`src/rtl/iter_alu.sv`:
```
// ---------------------------------------------------------------------------
// iter_alu: multi-cycle execute-stage ALU with NZCV flags.
//
// Simple ops (0-9) finish one cycle after accept. MUL/MULHU use a WIDTH-step
// shift-add; DIV/DIVU/REM/REMU use a WIDTH-step restoring divide on operand
// magnitudes with a sign fix-up on the final step.
//
// Handshake: a request transfers on the rising edge where in_valid and
// in_ready are both high; a result transfers on the rising edge where
// out_valid and out_ready are both high. flush aborts anything in flight.
//
// Ports:
//   clk, rst_n        clock, asynchronous active-low reset
//   flush             synchronous abort, priority over both handshakes
//   in_valid/in_ready request handshake (in_ready high only in IDLE)
//   op, a, b          operation code and operands
//   out_valid/out_ready result handshake
//   result, flags     registered result and {N,Z,C,V}
//   o_dbg_state       current FSM state (0 IDLE, 1 BUSY, 2 DONE)
// ---------------------------------------------------------------------------
module iter_alu #(
    parameter int WIDTH = 32
) (
    input  logic             clk,
    input  logic             rst_n,
    input  logic             flush,
    input  logic             in_valid,
    output logic             in_ready,
    input  logic [3:0]       op,
    input  logic [WIDTH-1:0] a,
    input  logic [WIDTH-1:0] b,
    output logic             out_valid,
    input  logic             out_ready,
    output logic [WIDTH-1:0] result,
    output logic [3:0]       flags,
    output logic [1:0]       o_dbg_state
);

    localparam int SHW = $clog2(WIDTH);
    localparam int M   = WIDTH - 1;

    typedef enum logic [1:0] {
        S_IDLE = 2'd0,
        S_BUSY = 2'd1,
        S_DONE = 2'd2
    } state_t;

    state_t           r_state, w_state_nx;
    logic [3:0]       r_op;
    logic             r_a_neg, r_b_neg, r_b_zero;
    logic [WIDTH-1:0] r_hi, r_lo, r_dvs;
    logic [SHW-1:0]   r_cnt;
    logic [WIDTH-1:0] r_result;
    logic [3:0]       r_flags;

    logic             w_accept, w_last;
    logic [WIDTH:0]   w_sum, w_dif;
    logic [SHW-1:0]   w_shamt;
    logic [WIDTH-1:0] w_fast_res;
    logic             w_fast_c, w_fast_v;
    logic             w_div_signed, w_a_neg, w_b_neg;
    logic [WIDTH-1:0] w_a_mag, w_b_mag;
    logic             w_is_mul;
    logic [WIDTH:0]   w_mul_sum, w_rem_sh, w_rem_dif;
    logic [WIDTH-1:0] w_hi_nx, w_lo_nx, w_slow_res;

    assign in_ready    = (r_state == S_IDLE);
    assign out_valid   = (r_state == S_DONE);
    assign result      = r_result;
    assign flags       = r_flags;
    assign o_dbg_state = r_state;

    assign w_accept = (r_state == S_IDLE) && in_valid && !flush;
    assign w_last   = (r_state == S_BUSY) && (r_cnt == SHW'(WIDTH - 1)) && !flush;

    // Single-cycle datapath, evaluated on the live inputs at accept.
    // SUB is a + ~b + 1 so the carry-out is the "no borrow" flag directly.
    always_comb begin
        w_sum      = {1'b0, a} + {1'b0, b};
        w_dif      = {1'b0, a} + {1'b0, ~b} + {{WIDTH{1'b0}}, 1'b1};
        w_shamt    = b[SHW-1:0];
        w_fast_res = '0;
        w_fast_c   = 1'b0;
        w_fast_v   = 1'b0;
        case (op)
            4'd0: begin
                w_fast_res = w_sum[M:0];
                w_fast_c   = w_sum[WIDTH];
                w_fast_v   = (a[M] == b[M]) && (w_sum[M] != a[M]);
            end
            4'd1: begin
                w_fast_res = w_dif[M:0];
                w_fast_c   = w_dif[WIDTH];
                w_fast_v   = (a[M] != b[M]) && (w_dif[M] != a[M]);
            end
            4'd2:    w_fast_res = a & b;
            4'd3:    w_fast_res = a | b;
            4'd4:    w_fast_res = a ^ b;
            4'd5:    w_fast_res = {{(WIDTH-1){1'b0}}, ($signed(a) < $signed(b))};
            4'd6:    w_fast_res = {{(WIDTH-1){1'b0}}, (a < b)};
            4'd7:    w_fast_res = a << w_shamt;
            4'd8:    w_fast_res = a >> w_shamt;
            4'd9:    w_fast_res = $unsigned($signed(a) >>> w_shamt);
            default: w_fast_res = '0;
        endcase
    end

    // Operand magnitudes for signed divide (most-negative maps to 2^(W-1)).
    assign w_div_signed = (op == 4'd12) || (op == 4'd14);
    assign w_a_neg      = w_div_signed && a[M];
    assign w_b_neg      = w_div_signed && b[M];
    assign w_a_mag      = w_a_neg ? (~a + 1'b1) : a;
    assign w_b_mag      = w_b_neg ? (~b + 1'b1) : b;

    // One iteration step. Multiply: {r_hi,r_lo} shifts right while the
    // multiplier in r_lo is consumed LSB first. Divide: remainder in r_hi,
    // dividend shifts out of r_lo MSB first while quotient bits shift in.
    // A zero divisor naturally yields quotient all-ones, remainder |a|.
    always_comb begin
        w_is_mul  = (r_op[3:1] == 3'b101);
        w_mul_sum = {1'b0, r_hi} + (r_lo[0] ? {1'b0, r_dvs} : '0);
        w_rem_sh  = {r_hi, r_lo[M]};
        w_rem_dif = w_rem_sh - {1'b0, r_dvs};
        if (w_is_mul) begin
            w_hi_nx = w_mul_sum[WIDTH:1];
            w_lo_nx = {w_mul_sum[0], r_lo[M:1]};
        end else begin
            w_hi_nx = w_rem_dif[WIDTH] ? w_rem_sh[M:0] : w_rem_dif[M:0];
            w_lo_nx = {r_lo[M-1:0], ~w_rem_dif[WIDTH]};
        end
        case (r_op)
            4'd10:   w_slow_res = w_lo_nx;
            4'd11:   w_slow_res = w_hi_nx;
            4'd12:   w_slow_res = ((r_a_neg ^ r_b_neg) && !r_b_zero) ? (~w_lo_nx + 1'b1) : w_lo_nx;
            4'd13:   w_slow_res = w_lo_nx;
            4'd14:   w_slow_res = r_a_neg ? (~w_hi_nx + 1'b1) : w_hi_nx;
            4'd15:   w_slow_res = w_hi_nx;
            default: w_slow_res = '0;
        endcase
    end

    // FSM: state register
    always_ff @(posedge clk or negedge rst_n) begin
        if (!rst_n) r_state <= S_IDLE;
        else        r_state <= w_state_nx;
    end

    // FSM: next state
    always_comb begin
        w_state_nx = r_state;
        case (r_state)
            S_IDLE:  if (in_valid) w_state_nx = (op >= 4'd10) ? S_BUSY : S_DONE;
            S_BUSY:  if (r_cnt == SHW'(WIDTH - 1)) w_state_nx = S_DONE;
            S_DONE:  if (out_ready) w_state_nx = S_IDLE;
            default: w_state_nx = S_IDLE;
        endcase
        if (flush) w_state_nx = S_IDLE;
    end

    // Datapath registers
    always_ff @(posedge clk or negedge rst_n) begin
        if (!rst_n) begin
            r_op     <= '0;
            r_a_neg  <= 1'b0;
            r_b_neg  <= 1'b0;
            r_b_zero <= 1'b0;
            r_hi     <= '0;
            r_lo     <= '0;
            r_dvs    <= '0;
            r_cnt    <= '0;
            r_result <= '0;
            r_flags  <= '0;
        end else if (w_accept) begin
            r_op     <= op;
            r_a_neg  <= w_a_neg;
            r_b_neg  <= w_b_neg;
            r_b_zero <= (b == '0);
            r_hi     <= '0;
            r_cnt    <= '0;
            if (op[3:1] == 3'b101) begin
                r_lo  <= b;
                r_dvs <= a;
            end else begin
                r_lo  <= w_a_mag;
                r_dvs <= w_b_mag;
            end
            if (op < 4'd10) begin
                r_result <= w_fast_res;
                r_flags  <= {w_fast_res[M], (w_fast_res == '0), w_fast_c, w_fast_v};
            end
        end else if ((r_state == S_BUSY) && !flush) begin
            r_hi  <= w_hi_nx;
            r_lo  <= w_lo_nx;
            r_cnt <= r_cnt + 1'b1;
            if (w_last) begin
                r_result <= w_slow_res;
                r_flags  <= {w_slow_res[M], (w_slow_res == '0), 2'b00};
            end
        end
    end

endmodule

```
`config.mk`:
```
export PLATFORM = ihp-sg13g2
export DESIGN_NAME = iter_alu
export DESIGN_NICKNAME = d
export VERILOG_FILES = /design/src/rtl/iter_alu.sv
export SDC_FILE = /design/constraint.sdc
export NUM_CORES = 1
export LEC_CHECK = 0
export BUFFER_PORTS_ARGS = -buffer_cell sg13g2_buf_4
export CAP_MARGIN = 20
export CORE_ASPECT_RATIO = 1.75
export CORE_MARGIN = 30
export CORE_UTILIZATION = 56
export DETAILED_ROUTE_END_ITERATION = 8
export PLACE_DENSITY = 0.73
export SETUP_SLACK_MARGIN = 0.5
export SLEW_MARGIN = 5
export SYNTH_ARGS = -nofsm -noshare
export SYNTH_HDL_FRONTEND = slang
export SYNTH_SLANG_ARGS = --single-unit
export TNS_END_PERCENT = 1
```
`constraint.sdc`:
```
create_clock -name clk -period 4.85 [get_ports clk]
set_clock_uncertainty 0.15 [all_clocks]
set_input_delay 0.485 -clock clk [delete_from_list [all_inputs] [get_ports clk]]
set_output_delay 0.485 -clock clk [all_outputs]
set_load 0.01 [all_outputs]
```
---- After elaboration in Yosys (flattened, before gate mapping) ----
Cells that the tools add are included.
storage, ports and cells
  output and inout port bits .............. 40
  memories ................................ 0
  bits in latches ......................... 0
  word-level logic and storage cells ...... 125
  register bits ........................... 146
  input bits .............................. 73
  bits in read-only memories .............. 0
  memory bits (writable) .................. 0
cells by class
  eq/ne operators ......................... 30
  multiply operators ...................... 0
  muxes and demuxes ....................... 34
  shift operators ......................... 3
  reductions and logical operators ........ 24
  bitwise operators ....................... 9
  divide/modulo/power cells ............... 0
  magnitude comparators ................... 4
  add/sub/neg operators ................... 10
operators with widths
  cell                                            number
  2-to-1 mux 32 bit                               18
  case mux 32 bit (10 select lines)               1
  adder 32 x 1 -> 32 bit (second input constant)  4
  inverter 32 bit                                 4
  case mux 32 bit (4 select lines)                1
  adder 32 x 32 -> 33 bit                         3
  logical NOT 32 bit                              3
  < comparator 32 bit                             2
  == test 4 bit (second input constant)           10
  adder 33 x 1 -> 33 bit (second input constant)  1
  subtractor 33 x 32 -> 33 bit                    1
  bitwise AND 32 bit                              1
  bitwise OR 32 bit                               1
  left shift 32 x 5 -> 32 bit                     1
  >> shifter 32 x 5 -> 32 bit                     1
  >>> shifter 32 x 5 -> 32 bit                    1
  bitwise XOR 32 bit                              1
  == test 4 x 3 -> 1 bit (second input constant)  4
  2-to-1 mux 4 bit                                4
  logical AND 1 bit                               10
  2-to-1 mux 2 bit                                5
  2-to-1 mux 5 bit                                2
  == test 4 x 2 -> 1 bit (second input constant)  2
  == test 3 bit (second input constant)           2
  23 further kinds                                31

---- Depth between registers and ports, before layout ----
Gate-level depths: netlist of the first run.
  depth after elaboration ................. 11
  depth in mapped cells ................... 30

---- Worst setup path before layout of the first run ----
No wires, ideal clock.
  path kind ............................... reg-to-reg
  start point ............................. reg r_dvs[15]
  end point ............................... reg r_flags[2], in the netlist flags[2]
  setup time .............................. 0.121 ns
  path slack .............................. 1.336 ns
  period minus slack after synthesis ...... 3.514 ns
  stages on the path, launching flop included .. 27
  path buffers ............................ 8
  required time ........................... 4.579 ns
  arrival time ............................ 3.242 ns
  path through ............................ dfrbpq_1 buf_8 xnor2_1 and4_1 buf_8 nand4_1 or3_1 buf_4 nor4_2 buf_8 nor3_2 buf_8 nor2_2 buf_4 mux2_1 nor4_1 buf_2 nand4_1 buf_4 nor4_1 mux2_1 a221oi_1 and4_1 nand4_1 nor4_2 nand4_1 nand3_1
on the way
  longest elaborated chain between the ends .. 11
  elaborated cells between the ends (all ways) .. 18
RTL lines
  what                                                                      line      source
  from (decl)                                                               51        logic [WIDTH-1:0] r_hi, r_lo, r_dvs;
  from (signal assigned)                                                    185       r_dvs <= w_b_mag;
  subtractor 33 x 32 -> 33 bit / 2-to-1 mux 32 bit (equally long branches)  123, 121
  2-to-1 mux 32 bit, or another cell as far along                           128       w_hi_nx = w_rem_dif[WIDTH] ? w_rem_sh[M:0] : w_rem_dif[M:0];
  2-to-1 mux 32 bit                                                         124       if (w_is_mul) begin
  inverter 32 bit, on equally long branches                                 136, 134
  adder 32 x 1 -> 32 bit, on equally long branches                          136, 134
  2-to-1 mux 32 bit, on equally long branches                               136, 134
  case mux 32 bit (4 select lines) (*)                                      131       case (r_op)
  logical NOT 32 bit (*)                                                    197       r_flags <= {w_slow_res[M], (w_slow_res == '0), 2'b00};
  2-to-1 mux 4 bit (*)                                                      195       if (w_last) begin
  2-to-1 mux 4 bit (*)                                                      191       end else if ((r_state == S_BUSY) && !flush) begin
  2-to-1 mux 4 bit (*)                                                      173       end else if (w_accept) begin
  to (signal assigned)                                                      189       r_flags <= {w_fast_res[M], (w_fast_res == '0), w_fast_c, w_fast_v};
  to (signal assigned)                                                      197
  to (decl)                                                                 54        logic [3:0] r_flags;
Every way passes the cells marked *; elsewhere a longest branch is shown, timed or not. The select of a mux whose other input is x is not followed.
A chain may end at the register's enable or synchronous reset.

---- Final worst setup path of the first run ----
  start point ............................. reg r_hi[13]
  end point ............................... reg r_flags[2], in the netlist flags[2]
on the way
  longest elaborated chain between the ends .. 11
  elaborated cells between the ends (all ways) .. 17
RTL lines
  what                                                        line      source
  from (decl)                                                 51
  from (signal assigned)                                      192       r_hi <= w_hi_nx;
  subtractor 33 x 32 -> 33 bit                                123       w_rem_dif = w_rem_sh - {1'b0, r_dvs};
  2-to-1 mux 32 bit / inverter 1 bit (equally long branches)  128, 129
  2-to-1 mux 32 bit                                           124
  inverter 32 bit, on equally long branches                   136, 134
  adder 32 x 1 -> 32 bit, on equally long branches            136, 134
  2-to-1 mux 32 bit, on equally long branches                 136, 134
  case mux 32 bit (4 select lines) (*)                        131
  logical NOT 32 bit (*)                                      197
  2-to-1 mux 4 bit (*)                                        195
  2-to-1 mux 4 bit (*)                                        191
  2-to-1 mux 4 bit (*)                                        173
Marks and branches as above.

==> results of run 1 <==
[registers in the layout (all words and copies together), names as in the netlist]
signal,flops
r_b_neg,1
r_lo,32
r_cnt,5
r_hi,32
o_dbg_state,2
r_b_zero,1
flags,3
result,32
r_op,4
r_dvs,32
r_a_neg,1
[worst min-delay path: stages (launching register included)]
cell,delay (ns)
dfrbpq_1,0.17
nand2_1,0.04
o21ai_1,0.04
[cell type report]
class / count / area, um^2 / share of cell area (%)
multi-input combinational: 3367 / 34900 / 69.0
clock buffer: 49 / 2220 / 4.39
sequential: 145 / 7110 / 14.0
timing repair buffer: 640 / 5560 / 11.0
inverter: 124 / 684 / 1.35
clock inverter: 15 / 81.6 / 0.161
[where the power goes]
part	switching [uW]	internal [uW]	total, uW
Sequential	183	1920	2100
Clock	538	1470	2010
Combinational	1770	1060	2830
Total	2500	4450	6950
[per-layer routing]
layer / routed length, um / vias to the layer above
Metal1: - / 15100
Metal2: 67900 / 15500
Metal3: 50100 / 3009
Metal4: 33300 / 96
Metal5: 322 / -
[how the worst max path moves through the flow]
stage                         start  slack, ns  cells past startpoint  endpoint
after floorplan           r_dvs[15]       1.34                     26  flags[2]
after global placement    r_dvs[20]       0.43                     20  flags[2]
after detailed placement  r_dvs[20]       0.37                     20  flags[2]
after CTS                 r_dvs[20]       0.50                     21  flags[2]
after global routing        r_hi[9]       0.41                     23  flags[2]
final                      r_hi[13]       0.58                     23  flags[2]
[kinds of logic (layout without fill, tap and decap cells)]
kind of cell | after synthesis | count (layout) | synth area share, %
AND/OR/NAND/NOR | 1797 | 1797 | 33.1
AO/OA/AOI/OAI | 1179 | 1179 | 24.8
XOR/XNOR | 208 | 208 | 6.26
multiplexers | 183 | 183 | 8.01
flip-flops | 145 | 145 | 14.7
buffers and inverters | 755 | 828 | 13.0
[what timing repair did]
item / in CTS / in global routing
resized for setup: 1 / 33
setup buffers: 4 / 47
pin swaps: 3 / 29
setup endpoints to repair: 5 / 7
hold buffers: 0 / 0
[synth_stat cells (all sizes together), types with 124 or more instances]
master  number  area share (%)
inv        124             1.4
nor3       126             2.5
nor2       371             5.6
a21oi      320             6.1
xnor2      140             4.2
dfrbpq     145              15
buf        631              12
o21ai      481             9.1
a22oi      178             4.0
nand3      145             2.7
mux2       156             5.9
nand2      470             7.1
[through the flow]
| stage | cell area [um^2] | utilization (%) | power (uW) | std cells | hold WS [ns] |
|---|---|---|---|---|---|
| floorplan | 48200 | - | 4140 | 4267 | 0.120 |
| global placement | 47700 | 55.9 | 4760 | 4225 | 0.124 |
| detailed placement | 47700 | 55.9 | 4780 | 4225 | 0.127 |
| CTS | 50100 | 58.7 | 6810 | 4293 | 0.123 |
| global route | 50600 | 59.3 | 7230 | 4340 | 0.112 |
| finish | 50600 | 59.3 | 6950 | 4340 | 0.132 |
==> flow_summary.toml, run 1 <==
[global_routing]
top_usage_layer = "Metal2"
grtUsagemetal3_pct = 16.7
grt_pass1_wl_um = 217000
grt_use_metal2_pct = 39.9
grt_usage_pct = 15.0
metal4_usage_pct = 6.66
grt_pass1_vias = 28900
antenna_found_initial = 0
grt_max_degree = 17
grt-ovfl-total = 0

[cts]
cts_max_level = 5
clock_latency_ns = 0.30
clock_sinks = 145
path_clk_slew_ns = 0.02
cts_tree = "done"
cts-root-buf = "buf_16"
clock_path_buffers = 3
cts_made_buffers = 49

[timing]
maxSlewHeadroom_pct = 76.0
timing.fmax_mhz = 234
rsz0062_at_grt = "false"
final_hold_viol_count = 0
tightestPinTransition_ns = 0.601
tns_ns = 0
drv_fanout = 1
setup_slack_ns = 0.579
period_needed_ns = 4.27
period_share_pct = 88.1
drv_slew = 0
setup_violations = 0

[setup_path]
crit_family = "simple AND/OR/NAND/NOR gates"
criticalPathCategory = "flop to flop"
crit_required_ns = 4.87
critPathLaunchType = "flop"
path_buf_inv = 5
rr_worst_depth = 23
cpPeakStageDelay_ns = 0.25
crit_fanout = 7
cp.arrival_ns = 4.29
end_kind = "flop"
worst_path_max_delay_cell = "or4_1"
rrSetupSlack_ns = 0.58
reg2reg_to = "flags[2]"
r2r-start = "r_hi[13]"
crit_chain = "buf_1 > nand2b_1 > and4_1 > nand4_1 > or4_1 > o21ai_1 > nor3_2 > buf_1 > o21ai_1 > buf_2 > buf_2 > nand3_1 > xnor2_1 > o21ai_1 > buf_1 > nand2_1 > nor3_2 > o21ai_1 > nor4_1 > nand4_1 > nor4_2 > nand4_1 > nand3_1"
crit_top_cell = "o21ai_1"

[status]
violations = "max-fanout violations"
run_status = "finished, violations left"

[detailed_routing]
drt_iter0_drc = 4206
antenna_left = 0
route.detailed.drc = 0
vias = 33700
post_drt_wl_per_cell_um = 35.0
vias_per_cell = 7.76
routed_wl_um = 152000
first_pass_iters = 5

[final_layout]
fill_cells = 5029
antennaDiodeCount = 0
nets = 4400
drive_gt1_share_pct = 5.83
layout_commonest_cell = "buf_1"
area_growth_pct = 4.93
mostFrequentLayoutCells = "buf_1 (495), o21ai_1 (481), nand2_1 (468), nor2_1 (361), a21oi_1 (314)"

[die]
tap_cells = 0
die_h_um = 448
die_w_um = 282
core-area_um2 = 85300
ios = 113
row_count = 102
dieArea_um2 = 126000
start_util_pct = 56.5

[placement]
gp_congestion = 0.658
io_buffers = 112
dpl_worst_slack_ns = 0.368
place_hpwl_um = 127000

[hold_path]
worstHoldPathType = "flop to flop"
hold-path-cell-count = 2
hold_path_end = "r_hi[22]"
min-delay-start = "r_hi[22]"

[pwr]
powerDensity_nw_per_um2 = 137
peakVddDrop_uv = 5070
power_leakage_uw = 2.40

[yosys]
synth.yosys.warnings = 1
ys.flop_type = "dfrbpq_1"
synth_cell_types = 40
syn_area_um2 = 48200
syn-instance-count = 4267
synth_seq_cells = 145
syn_area_per_cell_um2 = 11.3
synthesis.nets = 4340
ys_seq_area_share_pct = 14.7

[flow_run]
maxCapViolCount = 0
Power figures use the tool's default switching activity.
==> run 2, diff against run 1 <==
--- a/config.mk
+++ b/config.mk
@@ -9,9 +9,8 @@
 export CAP_MARGIN = 20
 export CORE_ASPECT_RATIO = 1.75
 export CORE_MARGIN = 30
-export CORE_UTILIZATION = 56
+export CORE_UTILIZATION = 30
 export DETAILED_ROUTE_END_ITERATION = 8
-export PLACE_DENSITY = 0.73
 export SETUP_SLACK_MARGIN = 0.5
 export SLEW_MARGIN = 5
 export SYNTH_ARGS = -nofsm -noshare
==> run 2 against run 1 <==
  * The flow now finishes without violations
  * Largest cell class unchanged
  * Clock power fell by 12%
  * Final area down 0.22%
  * Worst hold slack improved by 0.021 ns
  * Fmax up 2.2%
  * Global-route usage down 5.0 points
  * Flip-flop and latch count unchanged
  * Clock-buffer cell count shrank 8
  * Worst setup slack better by 0.094 ns
  * Die area rose by 70%
  * Register-to-register slack better by 0.09 ns
  * Sequential power about the same
  * First-iteration DRC count grew 2.1%
==> flow_summary.toml, run 2 (synthesized netlist as in run 1, its figures left out) <==
[die]
row_count = 140
tap_cells = 0
die_w_um = 363
dieArea_um2 = 214000
ios = 113
start_util_pct = 30.1
core-area_um2 = 160000
die_h_um = 590

[pwr]
powerDensity_nw_per_um2 = 135
peakVddDrop_uv = 9380
power_leakage_uw = 7.02
p_total_uw = 6830

[global_routing]
grt_pass1_vias = 29500
grt-ovfl-total = 0
antenna_found_initial = 1
grt_usage_pct = 10.0
grt_max_degree = 9
grt_pass1_wl_um = 240000

[final_layout]
nets = 4417
layout_commonest_cell = "buf_1"
drive_gt1_share_pct = 5.94
mostFrequentLayoutCells = "buf_1 (507), o21ai_1 (481), nand2_1 (467), nor2_1 (362), a21oi_1 (314)"
antennaDiodeCount = 0
area_growth_pct = 4.71
final_cell_area_um2 = 50500

[placement]
placed_cell_area_um2 = 47800
gp_congestion = 0.637
io_buffers = 112
dpl_worst_slack_ns = 0.378
place_hpwl_um = 148000

[timing]
drv_slew = 0
tightestPinTransition_ns = 0.665
timing.fmax_mhz = 239
tns_ns = 0
period_share_pct = 86.1
drv_fanout = 0
period_needed_ns = 4.18
timing.hold.ws_ns = 0.152
maxSlewHeadroom_pct = 73.5
final_hold_viol_count = 0
setup_violations = 0
rsz0062_at_grt = "true"
setup_slack_ns = 0.673

[cts]
clock_sinks = 145
cts-root-buf = "buf_16"
path_clk_slew_ns = 0.02
cts_max_level = 5
clock_latency_ns = 0.27
postCtsHoldBufs = 0
clock_path_buffers = 3
cts_tree = "done"
cts_made_buffers = 41

[detailed_routing]
drt_iter0_drc = 4294
dr_wl_metal4_um = 39800
first_pass_iters = 5
wirelength_metal2_um = 79500
routed_wl_um = 171000
post_drt_wl_per_cell_um = 39.3
route.detailed.drc = 0
vias = 34300
wl_metal3_um = 51800
antenna_left = 0
vias_per_cell = 7.87

[setup_path]
cpPeakStageDelay_ns = 0.29
crit_top_cell = "buf_2"
worst_path_max_delay_cell = "dfrbpq_1"
crit_required_ns = 4.84
crit_fanout = 8
end_kind = "flop"
critPathLaunchType = "flop"
criticalPathCategory = "flop to flop"
cp.arrival_ns = 4.17

[flow_run]
maxCapViolCount = 0

[hold_path]
worstHoldPathType = "flop to flop"

[status]
run_status = "completed"
[run 2: cell types whose count changed in the layout (fill, tap and decap cells not counted), moves of 4 or more]
| cell | before | now |
|---|---|---|
| buf_16 | 49 | 41 |
| buf_4 | 115 | 119 |
| buf_1 | 495 | 507 |
| buf_2 | 28 | 36 |
[run 2: routing by layer]
metal | global-route usage, % | share of wire, %
Metal2 | 27.1 | 46
Metal4 | 5.21 | 23
Metal5 | 0 | 0.089
Metal3 | 10.2 | 30
[run 2: timing repair]
item | 4_1_cts | 5_1_grt
setup endpoints to repair | 2 | 7
resized for setup | 1 | 36
pin swaps | 6 | 31
gates cloned | 0 | 0
setup buffers | 8 | 49
[run 2: worst max-delay path, delay by kind of cell (launching register included)]
family / cells / cell delay, ns
AO/OA/AOI/OAI: 3 / 0.33
buffers and inverters: 7 / 0.96
AND/OR/NAND/NOR: 15 / 2.28
flip-flops: 1 / 0.29
[run 2: power breakdown]
| group | switching, uW | internal (uW) |
|---|---|---|
| sequential | 198 | 1920 |
| combinational | 1870 | 1090 |
| clock | 514 | 1240 |
[run 2: cell type report]
cell class / instances / area, um^2
Fill cell: 11100 / 110000
Clock buffer: 41 / 1860
Timing Repair Buffer: 665 / 5800
Sequential cell: 145 / 7110
Clock inverter: 15 / 81.6
Inverter: 124 / 684
Multi-Input combinational cell: 3367 / 34900
[run 2: per-stage QoR]
| stage | utilization [%] | cells |
|---|---|---|
| 3_3_place_gp | 29.9 | 4244 |
| 5_1_grt | 31.5 | 4357 |
| 2_1_floorplan | - | 4267 |
| 4_1_cts | 31.2 | 4308 |
| 3_5_place_dp | 29.9 | 4244 |
| 6_report | 31.5 | 4357 |
[run 2: final timing paths]
| check | start | to | slack [ns] | depth (start not counted) |
|---|---|---|---|---|
| min in group asynchronous | rst_n | r_dvs[20] | 0.32 | 1 |
| max reg2reg | r_hi[9] | flags[2] | 0.67 | 25 |
| min reg2reg | r_b_neg | r_b_neg | 0.15 | 2 |
| max | r_hi[9] | flags[2] | 0.67 | 25 |
| min | r_b_neg | r_b_neg | 0.15 | 2 |
| max in group asynchronous | rst_n | result[20] | 3.08 | 5 |
==> run 3, diff against run 2 <==
--- a/config.mk
+++ b/config.mk
@@ -6,11 +6,11 @@
 export NUM_CORES = 1
 export LEC_CHECK = 0
 export BUFFER_PORTS_ARGS = -buffer_cell sg13g2_buf_4
-export CAP_MARGIN = 20
 export CORE_ASPECT_RATIO = 1.75
 export CORE_MARGIN = 30
-export CORE_UTILIZATION = 30
+export CORE_UTILIZATION = 65
 export DETAILED_ROUTE_END_ITERATION = 8
+export PLACE_DENSITY = 0.83
 export SETUP_SLACK_MARGIN = 0.5
 export SLEW_MARGIN = 5
 export SYNTH_ARGS = -nofsm -noshare
==> run 3 against run 2 <==
  * The run now ends with max-fanout violations unresolved
  * Routed wire length is 13% lower
  * Sequential share of layout area hardly changed
  * Worst setup slack worse by 0.11 ns
  * Utilization is 37 points higher
  * Flip-flop and latch count stayed put
  * Critical endpoint unchanged
  * Worst hold slack worse by 0.00078 ns
==> flow_summary.toml, run 3 (synthesized netlist as in run 1, its figures left out) <==
[status]
run_status = "finished, violations left"
violations = "max-fanout violations"

[cts]
clock_sinks = 145
cts_made_buffers = 49
cts_max_level = 5
cts_tree = "done"
path_clk_slew_ns = 0.02
postCtsHoldBufs = 0
clock_path_buffers = 3
clock_latency_ns = 0.30
cts-root-buf = "buf_16"

[timing]
drv_slew = 0
drv_fanout = 1
final_hold_viol_count = 0
period_share_pct = 88.4
setup_violations = 0
timing.hold.ws_ns = 0.151
tns_ns = 0
period_needed_ns = 4.29
maxSlewHeadroom_pct = 67.1
rsz0062_at_grt = "false"
tightestPinTransition_ns = 0.825
timing.fmax_mhz = 233

[die]
dieArea_um2 = 112000
tap_cells = 0
ios = 113
die_w_um = 266
die_h_um = 420
row_count = 95
core-area_um2 = 73800
start_util_pct = 65.3

[detailed_routing]
route.detailed.drc = 0
first_pass_iters = 6
vias_per_cell = 7.96
vias = 34500
post_drt_wl_per_cell_um = 34.4
routed_wl_um = 149000
drt_iter0_drc = 4510
antenna_left = 0

[setup_path]
criticalPathCategory = "flop to flop"
end_kind = "flop"
crit_fanout = 8
cp.arrival_ns = 4.30
r2r-start = "r_hi[22]"
critPathLaunchType = "flop"
critPathLaunch = "r_hi[22]"
crit_required_ns = 4.87

[placement]
place_hpwl_um = 122000
io_buffers = 112
gp_congestion = 0.678

[final_layout]
antennaDiodeCount = 0
nets = 4401
area_growth_pct = 4.92
mostFrequentLayoutCells = "buf_1 (506), o21ai_1 (481), nand2_1 (469), nor2_1 (363), a21oi_1 (314)"
layout_commonest_cell = "buf_1"
drive_gt1_share_pct = 5.46

[pwr]
p_seq_share_pct = 30.1
powerDensity_nw_per_um2 = 138
power_leakage_uw = 1.73
peakVddDrop_uv = 19300
intPower_uw = 4450
clockPowerShare_pct = 29.2
p_switching_uw = 2550
p_comb_share_pct = 40.7
swShare_pct = 36.4

[global_routing]
top_usage_layer = "Metal2"
grtUsagemetal3_pct = 18.6
antenna_found_initial = 1
grt_pass1_wl_um = 215000
grt_max_degree = 17
grt_use_metal2_pct = 43.8
grt_usage_pct = 16.9
grt-ovfl-total = 0
metal4_usage_pct = 8.61
grt_pass1_vias = 29200

[flow_run]
maxCapViolCount = 0

[hold_path]
min-delay-start = "r_b_neg"
worstHoldPathType = "flop to flop"
run 3: path summary, 6_finish.rpt:
path | to | slack [ns] | depth (start not counted)
min in group asynchronous | r_hi[26] | 0.27 | 1
setup reg to reg | flags[2] | 0.56 | 23
setup / recovery | flags[2] | 0.56 | 23
hold / removal | r_b_neg | 0.15 | 2
hold reg to reg | r_b_neg | 0.15 | 2
max in group asynchronous | r_dvs[7] | 3.05 | 6
run 3: routing by layer:
| layer | routed length [um] | part of all wire (%) |
|---|---|---|
| Metal4 | 38300 | 26 |
| Metal2 | 62100 | 42 |
| Metal3 | 48100 | 32 |
| Metal5 | 587 | 0.39 |
run 3: power by group through the flow:
| stage | sequential [uW] | combinational, uW | clock (uW) |
|---|---|---|---|
| after floorplan | 1990 | 2150 | 0 |
| after global placement | 2100 | 2610 | 0 |
| after detailed placement | 2100 | 2650 | 0 |
| after CTS | 2090 | 2690 | 2030 |
| after global routing | 2120 | 3040 | 2090 |
| final | 2100 | 2850 | 2050 |
run 3: final cells by class:
class	count	area [um^2]
Clock buffer	49	2220
Timing Repair Buffer	641	5550
Inverter	124	682
Fill cell	3813	23200
Sequential cell	145	7110
Clock inverter	15	81.6
Multi-Input combinational cell	3367	34900
run 3: what timing repair did:
item,in CTS,in global routing
endpoints found under the hold margin,0,0
pin swaps,3,32
setup buffers,3,51
setup endpoints to repair,4,6
gates resized for setup,1,24
run 3: through the flow:
step	instances	utilization [%]	setup WS, ns	cell area, um^2	power [uW]
after floorplan	4267	-	1.34	48200	4140
after global placement	4223	64.6	0.462	47700	4700
after detailed placement	4223	64.6	0.430	47700	4750
after CTS	4290	67.8	0.533	50000	6810
after global routing	4341	68.5	0.418	50600	7250
final	4341	68.5	0.565	50600	7000
run 3: critical path, cell delays in order, from the launching register on:
cell      delay (ns)
dfrbpq_1        0.21
buf_1           0.15
xnor2_1         0.12
nand4_1         0.27
inv_1           0.18
nor3_1          0.08
o21ai_1         0.16
nand3_1         0.12
buf_4           0.13
buf_1           0.16
o21ai_1         0.39
a22oi_1         0.18
mux2_1          0.18
nand3_1         0.17
a21o_1          0.22
nor3_2          0.20
buf_1           0.17
buf_1           0.11
a21oi_1         0.09
nor4_2          0.19
nand2_1         0.10
nor4_2          0.20
nand4_1         0.15
nand3_1         0.07
